File: src/rtl/fp32div_if.sv
// Operand/result handshake bundle for the fp32div divider.
// The master issues x1/x2 with an en pulse; the slave answers with y and a ready pulse.
interface fp32div_if;
  logic [31:0] x1;
  logic [31:0] x2;
  logic        en;
  logic [31:0] y;
  logic        ready;

  modport master (output x1, output x2, output en, input y, input ready);
  modport slave  (input x1, input x2, input en, output y, output ready);
endinterface

File: src/rtl/fp32div.sv
// Multi-cycle binary32 divider: radix-2 restoring mantissa division, one quotient bit per cycle,
// round-to-nearest-even, subnormals flushed to zero on input and output.
module fp32div (
  input  logic       clk,
  input  logic       rst,
  fp32div_if.slave   bus
);

  typedef enum logic [1:0] {
    S_IDLE  = 2'd0,
    S_CHECK = 2'd1,
    S_DIV   = 2'd2,
    S_ROUND = 2'd3
  } state_t;

  state_t             r_state;
  logic [31:0]        r_x1;
  logic [31:0]        r_x2;
  logic [31:0]        r_y;
  logic               r_ready;
  logic               r_sign;
  logic signed [9:0]  r_exp;
  logic [23:0]        r_m2;
  logic [24:0]        r_rem;
  logic [25:0]        r_q;
  logic [4:0]         r_cnt;

  logic [7:0]         w_e1;
  logic [7:0]         w_e2;
  logic [22:0]        w_f1;
  logic [22:0]        w_f2;
  logic               w_sign;
  logic               w_zero1, w_zero2, w_inf1, w_inf2, w_nan1, w_nan2;
  logic               w_special;
  logic [31:0]        w_spec_y;
  logic               w_ge;
  logic [23:0]        w_diff;
  logic [23:0]        w_mant;
  logic               w_g;
  logic               w_s;
  logic signed [9:0]  w_e_adj;
  logic [24:0]        w_rnd;
  logic [22:0]        w_mant_f;
  logic signed [9:0]  w_e_fin;
  logic [31:0]        w_res;

  assign w_e1    = r_x1[30:23];
  assign w_e2    = r_x2[30:23];
  assign w_f1    = r_x1[22:0];
  assign w_f2    = r_x2[22:0];
  assign w_sign  = r_x1[31] ^ r_x2[31];
  assign w_zero1 = (w_e1 == 8'h00);
  assign w_zero2 = (w_e2 == 8'h00);
  assign w_inf1  = (w_e1 == 8'hFF) && (w_f1 == 23'h0);
  assign w_inf2  = (w_e2 == 8'hFF) && (w_f2 == 23'h0);
  assign w_nan1  = (w_e1 == 8'hFF) && (w_f1 != 23'h0);
  assign w_nan2  = (w_e2 == 8'hFF) && (w_f2 != 23'h0);

  // Special-operand classification in priority order
  always_comb begin
    w_special = 1'b1;
    w_spec_y  = 32'h0;
    if (w_nan1 || w_nan2 || (w_zero1 && w_zero2) || (w_inf1 && w_inf2)) begin
      w_spec_y = 32'h7FC0_0000;
    end else if (w_inf1) begin
      w_spec_y = {w_sign, 8'hFF, 23'h0};
    end else if (w_inf2) begin
      w_spec_y = {w_sign, 31'h0};
    end else if (w_zero2) begin
      w_spec_y = {w_sign, 8'hFF, 23'h0};
    end else if (w_zero1) begin
      w_spec_y = {w_sign, 31'h0};
    end else begin
      w_special = 1'b0;
      w_spec_y  = 32'h0;
    end
  end

  // One restoring-division step; the partial remainder stays below 2*m2, so it fits 25 bits
  always_comb begin
    w_ge = (r_rem >= {1'b0, r_m2});
    if (w_ge) begin
      w_diff = r_rem[23:0] - r_m2;
    end else begin
      w_diff = r_rem[23:0];
    end
  end

  // Normalise, round to nearest even and clamp the exponent range
  always_comb begin
    w_e_adj = r_exp;
    if (r_q[25]) begin
      w_mant = r_q[25:2];
      w_g    = r_q[1];
      w_s    = r_q[0] | (r_rem != 25'd0);
    end else begin
      w_mant  = r_q[24:1];
      w_g     = r_q[0];
      w_s     = (r_rem != 25'd0);
      w_e_adj = r_exp - 10'sd1;
    end
    w_rnd = {1'b0, w_mant} + {24'd0, (w_g & (w_s | w_mant[0]))};
    if (w_rnd[24]) begin
      w_mant_f = w_rnd[23:1];
      w_e_fin  = w_e_adj + 10'sd1;
    end else begin
      w_mant_f = w_rnd[22:0];
      w_e_fin  = w_e_adj;
    end
    if (w_e_fin >= 10'sd255) begin
      w_res = {r_sign, 8'hFF, 23'h0};
    end else if (w_e_fin <= 10'sd0) begin
      w_res = {r_sign, 31'h0};
    end else begin
      w_res = {r_sign, w_e_fin[7:0], w_mant_f};
    end
  end

  // Sequencer: IDLE -> CHECK -> (DIV x26 -> ROUND) -> IDLE, with registered outputs
  always_ff @(posedge clk or posedge rst) begin
    if (rst) begin
      r_state <= S_IDLE;
      r_x1    <= 32'h0;
      r_x2    <= 32'h0;
      r_y     <= 32'h0;
      r_ready <= 1'b0;
      r_sign  <= 1'b0;
      r_exp   <= 10'sd0;
      r_m2    <= 24'h0;
      r_rem   <= 25'h0;
      r_q     <= 26'h0;
      r_cnt   <= 5'd0;
    end else begin
      r_ready <= 1'b0;
      case (r_state)
        S_IDLE: begin
          if (bus.en) begin
            r_x1    <= bus.x1;
            r_x2    <= bus.x2;
            r_state <= S_CHECK;
          end
        end
        S_CHECK: begin
          r_sign <= w_sign;
          if (w_special) begin
            r_y     <= w_spec_y;
            r_ready <= 1'b1;
            r_state <= S_IDLE;
          end else begin
            r_exp   <= $signed({2'b00, w_e1}) - $signed({2'b00, w_e2}) + 10'sd127;
            r_m2    <= {1'b1, w_f2};
            r_rem   <= {2'b01, w_f1};
            r_q     <= 26'h0;
            r_cnt   <= 5'd0;
            r_state <= S_DIV;
          end
        end
        S_DIV: begin
          r_rem <= {w_diff, 1'b0};
          r_q   <= {r_q[24:0], w_ge};
          r_cnt <= r_cnt + 5'd1;
          if (r_cnt == 5'd25) begin
            r_state <= S_ROUND;
          end
        end
        S_ROUND: begin
          r_y     <= w_res;
          r_ready <= 1'b1;
          r_state <= S_IDLE;
        end
        default: begin
          r_state <= S_IDLE;
        end
      endcase
    end
  end

  assign bus.y     = r_y;
  assign bus.ready = r_ready;

endmodule

File: src/flat_wrapper.sv
// flat-port wrapper written by rule: the top's interface ports become plain ports
module fp32div_flat 
  (clk, rst, bus_x1, bus_x2, bus_en, bus_y, bus_ready);
  fp32div_if bus_i ();
  input  logic clk;
  input  logic rst;
  input wire logic [$bits(bus_i.x1)-1:0] bus_x1;
  input wire logic [$bits(bus_i.x2)-1:0] bus_x2;
  input wire logic [$bits(bus_i.en)-1:0] bus_en;
  output wire logic [$bits(bus_i.y)-1:0] bus_y;
  output wire logic [$bits(bus_i.ready)-1:0] bus_ready;
  assign bus_i.x1 = bus_x1;
  assign bus_i.x2 = bus_x2;
  assign bus_i.en = bus_en;
  assign bus_y = bus_i.y;
  assign bus_ready = bus_i.ready;
  fp32div u_core (.clk(clk), .rst(rst), .bus(bus_i));
endmodule
File: config.mk
export PLATFORM = ihp-sg13g2
export DESIGN_NAME = fp32div_flat
export DESIGN_NICKNAME = d
export VERILOG_FILES = /design/src/rtl/fp32div_if.sv /design/src/rtl/fp32div.sv /design/src/flat_wrapper.sv
export SDC_FILE = /design/constraint.sdc
export NUM_CORES = 1
export LEC_CHECK = 0
export ABC_AREA = 1
export BUFFER_PORTS_ARGS = -buffer_cell sg13g2_buf_2
export CAP_MARGIN = 20
export CORE_MARGIN = 24
export CORE_UTILIZATION = 44
export CTS_CLUSTER_SIZE = 5
export DETAILED_ROUTE_END_ITERATION = 8
export PLACE_DENSITY = 0.65
export SYNTH_ARGS = -nofsm -noshare
export SYNTH_HDL_FRONTEND = slang
export SYNTH_SLANG_ARGS = --single-unit
File: constraint.sdc
create_clock -name clk -period 3.6 [get_ports clk]
set_clock_uncertainty 0.1 [all_clocks]
set_input_delay 0.36 -clock clk [delete_from_list [all_inputs] [get_ports clk]]
set_output_delay 0.36 -clock clk [all_outputs]
set_load 0.01 [all_outputs]
==> results of run 1 <==
## layout make-up
type	instances	area [um^2]	share of cell area, %
Sequential cell	190	9346	41.62
Clock buffer	49	1504	6.698
Clock inverter	2	10.89	0.04848
Inverter	166	918.1	4.088
Multi-Input combinational cell	893	8531	37.99
Timing Repair Buffer	260	2146	9.558
## metrics by stage
step,total power [mW],instances,area (um^2)
2_1_floorplan,7.245,1308,19280
3_3_place_gp,8.039,1457,20380
3_5_place_dp,8.074,1457,20380
4_1_cts,10.08,1509,21910
5_1_grt,10.87,1560,22460
6_report,10.21,1560,22460
## worst max-delay path, stage by stage (launching register included)
cell and delay, ns:
dfrbpq_2 0.24, nand2_2 0.07, nand2_2 0.05, nor2_2 0.03
nand2_2 0.03, nor2_2 0.04, nor3_2 0.16, nand4_1 0.19
nor3_2 0.14, nand4_1 0.17, nor3_2 0.16, nand4_1 0.19
nor3_2 0.16, nand4_1 0.12, buf_2 0.11, nor3_2 0.15
nand4_1 0.19, buf_1 0.12, nor3_2 0.11, nand2_2 0.08
xnor2_1 0.19, nand2_2 0.12, nor2b_2 0.10, buf_2 0.11
buf_8 0.08, nand3_1 0.08, o21ai_1 0.05
## layer usage
metal	vias up	track usage, %	wire, um
Metal1	4900	-	-
Metal2	4100	16.80	18220
Metal3	132	12.76	17740
Metal4	0	0.006576	794
Metal5	-	0	0
## registers in the layout (all words and copies together), names as in the netlist
signal,flops
u_core.r_q,26
u_core.r_exp,10
u_core.r_m2,24
u_core.r_rem,25
u_core.r_x2,32
u_core.r_cnt,5
u_core.bus.ready,1
u_core.r_sign,1
u_core.r_state,2
u_core.r_x1,32
u_core.bus.y,32
## cells by family after synthesis
logic type,after synthesis
simple gates,512
compound gates,274
buf+inv,225
flops,190
xor+xnor,67
mux,40
## placed cells by master, fill, tap and decap left out, drive strengths merged
cell         synthesis  routed
nor2b               27      27
nand2              208     208
xnor2               55      55
xor2                12      12
dlygate4sd3          0       3
mux2                40      40
nor3                20      20
a21oi              111     111
buf                 59     306
a22oi                6       6
nand3               47      47
dfrbpq             190     190
a21o                 5       5
nor2               127     127
inv                166     168
nand2b              33      33
or2                  2       2
a221oi               1       1
o21ai              151     151
nand3b              14      14
nand4               17      17
and2                 6       6
nor4                11      11
## where the power goes
group / internal, mW / switching [mW]
Clock: 1.32 / 0.647
Combinational: 1.53 / 2.15
Sequential: 4.12 / 0.440
## path summary, 6_finish.rpt
path                                         to  slack (ns)  cells past startpoint
worst min register to register   u_core.r_m2[5]        0.19                      2
worst max-delay path            u_core.bus.y[5]        0.11                     26
max in group asynchronous       u_core.r_x1[24]        2.29                      6
min in group asynchronous       u_core.r_exp[7]        0.15                      2
worst min-delay path             u_core.r_x2[7]        0.06                      3
worst max register to register  u_core.bus.y[5]        0.11                     26
## timing repair
action                                  in CTS  in global routing
endpoints found under the setup margin      10                 30
setup buffers                                1                 49
pin swaps                                    1                 21
hold buffers                                 0                  3
gates resized for setup                      0                 46
hold endpoints to repair                     0                  3
==> flow_summary_export.csv, run 1 <==
group,metric,value,unit
status,outcome,"finished with violations",
status,violations,"max-fanout violations",
synth,synth-simple-area-share,22.03,%
synth,synth_xor_area_share,5.044,%
placement,gp_congestion,0.5042,
sta,setup_ws,0.1095,ns
synth,ys_seq_area_share,48.28,%
final_layout,antennaDiodeCount,0,
global_route,grt_pass1_vias,9405,
global_route,overflow,0,
worst_setup_path,critPathRequiredTime,3.74,ns
sta,relSlewSlack,80.54,%
detailed_routing,drcViolationCount,0,
final_layout,final_nets,1627,
worst_setup_path,crit_path_end_kind,"register",
worst_setup_path,regToRegStartpoint,"u_core.r_q[25]",
worst_setup_path,worstPathArrival,3.63,ns
synth,synth_compound_area_share,13.07,%
die,num_io_pins,100,
final_layout,drive_gt1_share,14.23,%
detailed_routing,viasPerCell,5.854,
power_and_ir_drop,cellPowerDensity,454.5,mW/mm^2
synth,yosysUniqueCellTypes,31,
detailed_routing,ant_nets,0,
die,dieArea,0.06622,mm^2
sta,drv_fanout,1,
clock_network,cts_made_buffers,49,
sta,finalCritPeriodShare,96.96,%
global_route,antenna_found_initial,0,
sta,fin_setup_tns,0,ns
worst_setup_path,critPathKind,"register to register",
worst_setup_path,start_kind,"register",
sta,hold_ws,0.05749,ns
detailed_routing,drt_wl_total,36750,um
die,taps,0,
global_route,grt_pass1_wl,57920,um
worst_hold_path,min-delay-start,"bus_x2[7]",
global_route,track_usage,7.299,%
power_and_ir_drop,irDropWorstVdd,0.01049,V
final_layout,area_growth,16.48,%
flow_run,max-cap-violations,0,
worst_setup_path,crit_path_max_fanout,8,
sta,final.min_clock_period,3.490,ns
power_and_ir_drop,leakage,1387,nW
sta,finalSetupViolations,0,
die,initial_core_util,45.13,%
synth,yosysMostFrequentCell,"nand2_1",
synth,synth.avg_cell_area,14.74,um^2
clock_network,clk_path_buf_depth,3,
worst_hold_path,worst_hold_path_type,"primary input to register",
clock_network,tritoncts,"done",
synth,ys_warn_count,1,
synth,synth-seq-cells,190,
clock_network,htreeDepth,5,
synth,synthCells,1308,
clock_network,insertion_delay,0.38,ns
synth,ys.flop_type,"dfrbpq_1",
detailed_routing,dr.pass1.iters,5,
detailed_routing,first_iter_violations,430,
sta,rsz0062_at_grt,"true",
synth,synth_nets,1375,
sta,fmax,286.5,MHz
clock_network,cts-root-buf,"buf_8",
synth,yosys-top-cells-area,"dfrbpq_1, nand2_1, o21ai_1",
placement,pre_cts_slack,-0.01987,ns
synth,synth_top_area_share,48.28,%
die,coreArea,0.04272,mm^2
synth,yosysTopAreaCell,"dfrbpq_1",
die,die_y,257.3,um
die,fp.dieW,257.3,um
sta,hold_violations,0,
die,rows,54,
sta,tightestPinTransition,0.4880,ns
synth,syn-cell-area,0.01928,mm^2
final_layout,fin_util,52.57,%
worst_setup_path,setup.worst_path.start,"u_core.r_q[25]",
detailed_routing,wl_per_cell,23.56,um
final_layout,fillCellCount,2468,
detailed_routing,vias,9132,
placement,place_hpwl,28270,um
synth,synthMuxAreaShare,3.764,%
placement,portBuffers,99,
global_route,grt_start_max_net_pins,17,
synth,synth_comb_area_leader,"simple AND/OR/NAND/NOR gates",
synth,synth_commonest_cells,"nand2_1, dfrbpq_1, inv_1, o21ai_1, nor2_1",
sta,slew_violations,0,
clock_network,cts.sinks,190,
clock_network,clkTransAtPathRegs,0.03,ns
Note: power is estimated with default switching activity, not from simulation.
==> run 2: changes to the inputs <==
--- a/config.mk
+++ b/config.mk
@@ -13,5 +13,5 @@
 export CTS_CLUSTER_SIZE = 5
 export DETAILED_ROUTE_END_ITERATION = 8
-export PLACE_DENSITY = 0.65
+export PLACE_DENSITY = 0.62
 export SYNTH_ARGS = -nofsm -noshare
 export SYNTH_HDL_FRONTEND = slang
==> constraint.sdc (replaced) <==
create_clock -name clk -period 3.5 [get_ports clk]
set_clock_uncertainty 0.1 [all_clocks]
set_input_delay 0.35 -clock clk [delete_from_list [all_inputs] [get_ports clk]]
set_output_delay 0.35 -clock clk [all_outputs]
set_load 0.005 [all_outputs]
==> run 2 against run 1 <==
Net effect: the run still ends with max-fanout violations unresolved; global-route usage about the same; total power up 2.1%; sequential share of layout area about the same; register-to-register slack worse by 0.08 ns; first-iteration DRC count down 11%; critical path depth up 14; sequential cell count unchanged; cell count up 0.26%; maximum frequency up 0.60%; clock-buffer cell count unchanged; setup slack worse by 0.079 ns; critical path type unchanged.
==> flow_summary_export.csv, run 2 (same netlist as run 1, synthesis figures left out) <==
group,metric,value,unit
clock_network,htreeDepth,5,
worst_setup_path,critPathMostFrequentCell,"buf_1",
placement,gp_congestion,0.4992,
final_layout,final_cell_mix,"nand2_1, dfrbpq_1, inv_1, o21ai_1, buf_1",
final_layout,area_growth,16.18,%
global_route,grt_pass1_wl,58320,um
clock_network,insertion_delay,0.38,ns
sta,drv_fanout,1,
worst_setup_path,crit_path_max_fanout,6,
power_and_ir_drop,leakage,1393,nW
sta,fin_setup_tns,0,ns
final_layout,final_nets,1631,
sta,tightestPinTransition,0.3870,ns
die,die_y,257.3,um
detailed_routing,vias,9175,
detailed_routing,dr.pass1.iters,4,
detailed_routing,viasPerCell,5.866,
global_route,antenna_found_initial,0,
sta,final.min_clock_period,3.470,ns
worst_setup_path,worstPathArrival,3.61,ns
power_and_ir_drop,irDropWorstVdd,0.01065,V
clock_network,tritoncts,"done",
worst_setup_path,start_kind,"register",
die,num_io_pins,100,
final_layout,layout_commonest_cell,"nand2_1",
clock_network,cts-root-buf,"buf_8",
detailed_routing,wl_metal2,18580,um
sta,finalSetupViolations,0,
clock_network,cts_made_buffers,49,
detailed_routing,wl_per_cell,23.99,um
global_route,track_usage,7.331,%
sta,fmax,288.2,MHz
worst_setup_path,critPathSlowestCell,"dfrbpq_2",
sta,hold_violations,0,
global_route,grt_pass1_vias,9355,
global_route,grt_start_max_net_pins,17,
final_layout,drive_gt1_share,13.11,%
die,fp.dieW,257.3,um
die,coreArea,0.04272,mm^2
clock_network,clk_path_buf_depth,3,
final_layout,fillCellCount,2449,
detailed_routing,ant_nets,0,
worst_hold_path,worst_hold_path_type,"primary input to register",
clock_network,cts.sinks,190,
sta,finalCritPeriodShare,99.13,%
clock_network,clkTransAtPathRegs,0.03,ns
die,initial_core_util,45.13,%
worst_setup_path,critPathKind,"register to register",
final_layout,antennaDiodeCount,0,
detailed_routing,drcViolationCount,0,
power_and_ir_drop,power.total,10.42,mW
worst_setup_path,crit_path_end_kind,"register",
global_route,overflow,0,
die,dieArea,0.06622,mm^2
placement,place_hpwl,28610,um
detailed_routing,wl_metal3,17830,um
status,violations,"max-fanout violations",
die,taps,0,
worst_setup_path,critPathRequiredTime,3.64,ns
die,rows,54,
status,outcome,"finished with violations",
detailed_routing,metal4_length,1105,um
placement,portBuffers,99,
sta,slew_violations,0,
detailed_routing,first_iter_violations,382,
worst_setup_path,max_stage_delay,0.24,ns
sta,relSlewSlack,84.57,%
flow_run,max-cap-violations,0,
detailed_routing,drt_wl_total,37520,um
power_and_ir_drop,cellPowerDensity,465.4,mW/mm^2
## run 2: worst paths after layout
kind	from	end	slack (ns)	depth (start not counted)
setup / recovery	u_core.r_q[25]	u_core.bus.y[6]	0.03	40
hold / removal	bus_x2[10]	u_core.r_x2[10]	0.06	3
setup reg to reg	u_core.r_q[25]	u_core.bus.y[6]	0.03	40
hold reg to reg	u_core.bus.y[31]	u_core.bus.y[31]	0.19	2
max in group asynchronous	rst	u_core.r_x1[17]	2.24	6
min in group asynchronous	rst	u_core.r_x1[27]	0.21	2
## run 2: timing repair
| item | 4_1_cts | 5_1_grt |
|---|---|---|
| hold buffers | 0 | 0 |
| cloned | 0 | 0 |
| endpoints found under the setup margin | 13 | 33 |
| gates resized for setup | 1 | 24 |
| pin swaps | 2 | 11 |
| setup buffers | 4 | 46 |
## run 2: area by class of cell
class                           instances  area, um^2  area share (%)
Sequential cell                       190        9330           41.65
Inverter                              166       916.3           4.091
Clock inverter                          2       10.89         0.04860
Timing Repair Buffer                  264        2157           9.631
Clock buffer                           49        1504           6.715
Multi-Input combinational cell        893        8481           37.86
## run 2: metal layers
layer	share of wire (%)	vias to the layer above	global-route usage, %
Metal4	2.9	2	0.07234
Metal5	0.013	-	0
Metal1	-	4897	-
Metal3	48	175	12.95
Metal2	50	4101	16.64
## run 2: where the power goes
part           total, mW  switching [mW]  internal [mW]
combinational       3.71            2.16           1.55
sequential          4.68           0.456           4.23
clock               2.03           0.670           1.36
## run 2: stage by stage
| stage | cell area, um^2 | hold slack (ns) | utilization, % | std cells | setup slack [ns] |
|---|---|---|---|---|---|
| 2_1_floorplan | 19280 | 0.1679 | - | 1308 | 0.2159 |
| 6_report | 22400 | 0.05650 | 52.43 | 1564 | 0.03041 |
| 3_5_place_dp | 20440 | 0.1844 | 47.84 | 1463 | -0.04475 |
| 4_1_cts | 21980 | 0.03401 | 51.46 | 1518 | 0.01823 |
| 5_1_grt | 22400 | 0.02600 | 52.43 | 1564 | -0.2193 |
| 3_3_place_gp | 20440 | 0.1822 | 47.84 | 1463 | 0.08528 |
## run 2: critical path, delay by kind of cell (launching register included)
kind | cells | cell delay (ns)
buffers and inverters | 29 | 2.22
and+or+nand+nor | 9 | 0.63
DFF | 1 | 0.24
xor gates and xnor gates | 1 | 0.09
AOI/OAI and AO/OA | 1 | 0.06
==> run 3: changes to the inputs <==
- CORE_UTILIZATION: 44 -> 25
- PLACE_DENSITY: 0.62 -> 0.39
==> run 3 against run 2 <==
Net effect: the flow still finishes with violations (max-fanout violations); global-route usage fell by 2.0 points; first-iteration DRC count shrank 28%; die area up 60%; sequential power hardly changed; clock-buffer cell count unchanged.
==> flow_summary_export.csv, run 3 (same netlist as run 1, synthesis figures left out) <==
group,metric,value,unit
clock_network,cts.sinks,190,
flow_run,max-cap-violations,0,
die,num_io_pins,100,
detailed_routing,dr.pass1.iters,4,
final_layout,antennaDiodeCount,0,
global_route,grt_pass1_wl,65550,um
final_layout,final_cells,1555,
power_and_ir_drop,irDropWorstVdd,0.008294,V
detailed_routing,highest_layer,"Metal4",
placement,portBuffers,99,
die,taps,0,
worst_setup_path,crit_buf_inv,8,
final_layout,fillCellCount,5141,
global_route,overflow,0,
worst_setup_path,critPathSlowestCell,"dfrbpq_2",
sta,relSlewSlack,76.09,%
worst_setup_path,path_delay_family,"simple AND/OR/NAND/NOR gates",
sta,slew_violations,0,
detailed_routing,drcViolationCount,0,
sta,drv_fanout,1,
detailed_routing,first_iter_violations,276,
detailed_routing,viasPerCell,5.771,
worst_setup_path,r2r-end,"u_core.bus.y[21]",
worst_setup_path,setup.worst_path.start,"u_core.r_q[25]",
status,violations,"max-fanout violations",
final_layout,final_cell_mix,"nand2_1, dfrbpq_1, inv_1, o21ai_1, buf_1",
global_route,grt_start_max_net_pins,17,
placement,gp_congestion,0.5040,
status,outcome,"finished with violations",
worst_setup_path,critPathMostFrequentCell,"nor3_2",
detailed_routing,wl_metal3,21140,um
placement,place_area,0.02066,mm^2
worst_hold_path,worst_hold_path_type,"primary input to register",
detailed_routing,wl_per_cell,27.36,um
die,initial_core_util,25.53,%
die,fp.dieW,325.7,um
sta,tightestPinTransition,0.5994,ns
clock_network,cts_made_buffers,49,
sta,fmax,307.3,MHz
placement,place_hpwl,33500,um
clock_network,clkTransAtPathRegs,0.02,ns
sta,final.min_clock_period,3.254,ns
die,rows,72,
worst_setup_path,r2r_slack,0.25,ns
final_layout,area_growth,20.13,%
detailed_routing,vias,8974,
worst_setup_path,max_stage_delay,0.22,ns
worst_setup_path,start_kind,"register",
worst_setup_path,ff2ff_path_depth,31,
power_and_ir_drop,cellPowerDensity,492.3,mW/mm^2
worst_setup_path,cp.depth,31,
worst_setup_path,worstPathArrival,3.32,ns
sta,finalCritPeriodShare,92.98,%
worst_setup_path,regToRegStartpoint,"u_core.r_q[25]",
worst_setup_path,crit_end,"u_core.bus.y[21]",
final_layout,final_nets,1622,
final_layout,fin_util,30.67,%
sta,rsz0062_at_grt,"true",
final_layout,layout_commonest_cell,"nand2_1",
global_route,grt_pass1_vias,9701,
detailed_routing,wl_metal2,21050,um
worst_setup_path,critPathRequiredTime,3.56,ns
clock_network,tritoncts,"done",
die,die_y,325.7,um
sta,finalSetupViolations,0,
clock_network,clk_path_buf_depth,3,
final_layout,seq_area,0.009312,mm^2
clock_network,cts-root-buf,"buf_16",
final_layout,fin_area,0.02316,mm^2
worst_setup_path,critPathKind,"register to register",
detailed_routing,metal4_length,354,um
clock_network,insertion_delay,0.30,ns
die,coreArea,0.07551,mm^2
power_and_ir_drop,leakage,3385,nW
die,dieArea,0.1061,mm^2
clock_network,htreeDepth,5,
final_layout,drive_gt1_share,13.25,%
global_route,track_usage,5.283,%
sta,hold_violations,0,
detailed_routing,ant_nets,0,
worst_setup_path,crit_path_end_kind,"register",
global_route,antenna_found_initial,0,
placement,pre_cts_slack,-0.03932,ns
sta,setup_ws,0.2456,ns
placement,dp.cells,1483,
final_layout,multiInputGateArea,0.008491,mm^2
detailed_routing,drt_wl_total,42540,um
worst_setup_path,crit_path_max_fanout,7,
## run 3: cell count changes in the layout (fill, tap and decap cells not counted), sizes merged
cell,before,now
buf,313,304
## run 3: cell type report
class / instances / share of cell area, %
Clock buffer: 49 / 9.597
Clock inverter: 2 / 0.04700
Inverter: 166 / 3.956
Multi-Input combinational cell: 893 / 36.66
Sequential cell: 190 / 40.20
Timing Repair Buffer: 255 / 9.534
## run 3: what timing repair did
action / 4_1_cts / 5_1_grt
hold buffers: 0 / 0
setup buffers: 2 / 19
gates resized for setup: 0 / 18
setup endpoints to repair: 14 / 47
pin swaps: 2 / 12
## run 3: worst reg2reg max path: cells and delay by family (launching register included)
family          cells  stage delay [ns]
simple gates       22             2.02
buf+inv             8             0.71
flops               1             0.22
compound gates      1             0.05
## run 3: worst min path at each step
stage	to	start	cells past startpoint
floorplan	u_core.r_m2[1]	u_core.r_m2[1]	2
global placement	u_core.r_m2[5]	u_core.r_m2[5]	2
detailed placement	u_core.r_m2[5]	u_core.r_m2[5]	2
CTS	u_core.r_x1[26]	bus_x1[26]	3
global route	u_core.r_x1[26]	bus_x1[26]	3
finish	u_core.r_x1[26]	bus_x1[26]	3
## run 3: power breakdown
| part | internal, mW | switching, mW |
|---|---|---|
| clock | 2.03 | 0.829 |
| combinational | 1.64 | 2.21 |
| sequential | 4.22 | 0.467 |
| total | 7.89 | 3.51 |
## run 3: per-layer routing
| layer | track usage [%] | vias to the layer above |
|---|---|---|
| Metal1 | - | 4895 |
| Metal2 | 11.50 | 4033 |
| Metal3 | 9.751 | 46 |
| Metal4 | 0 | 0 |
| Metal5 | 0 | - |
## run 3: per-stage QoR
stage	hold WS, ns	power, mW	TNS, ns
6_report	0.1356	11.40	0
5_1_grt	0.09774	12.19	-0.3144
4_1_cts	0.09172	11.45	0
3_5_place_dp	0.1835	8.537	-0.2100
3_3_place_gp	0.1823	8.556	0
2_1_floorplan	0.1679	7.439	0
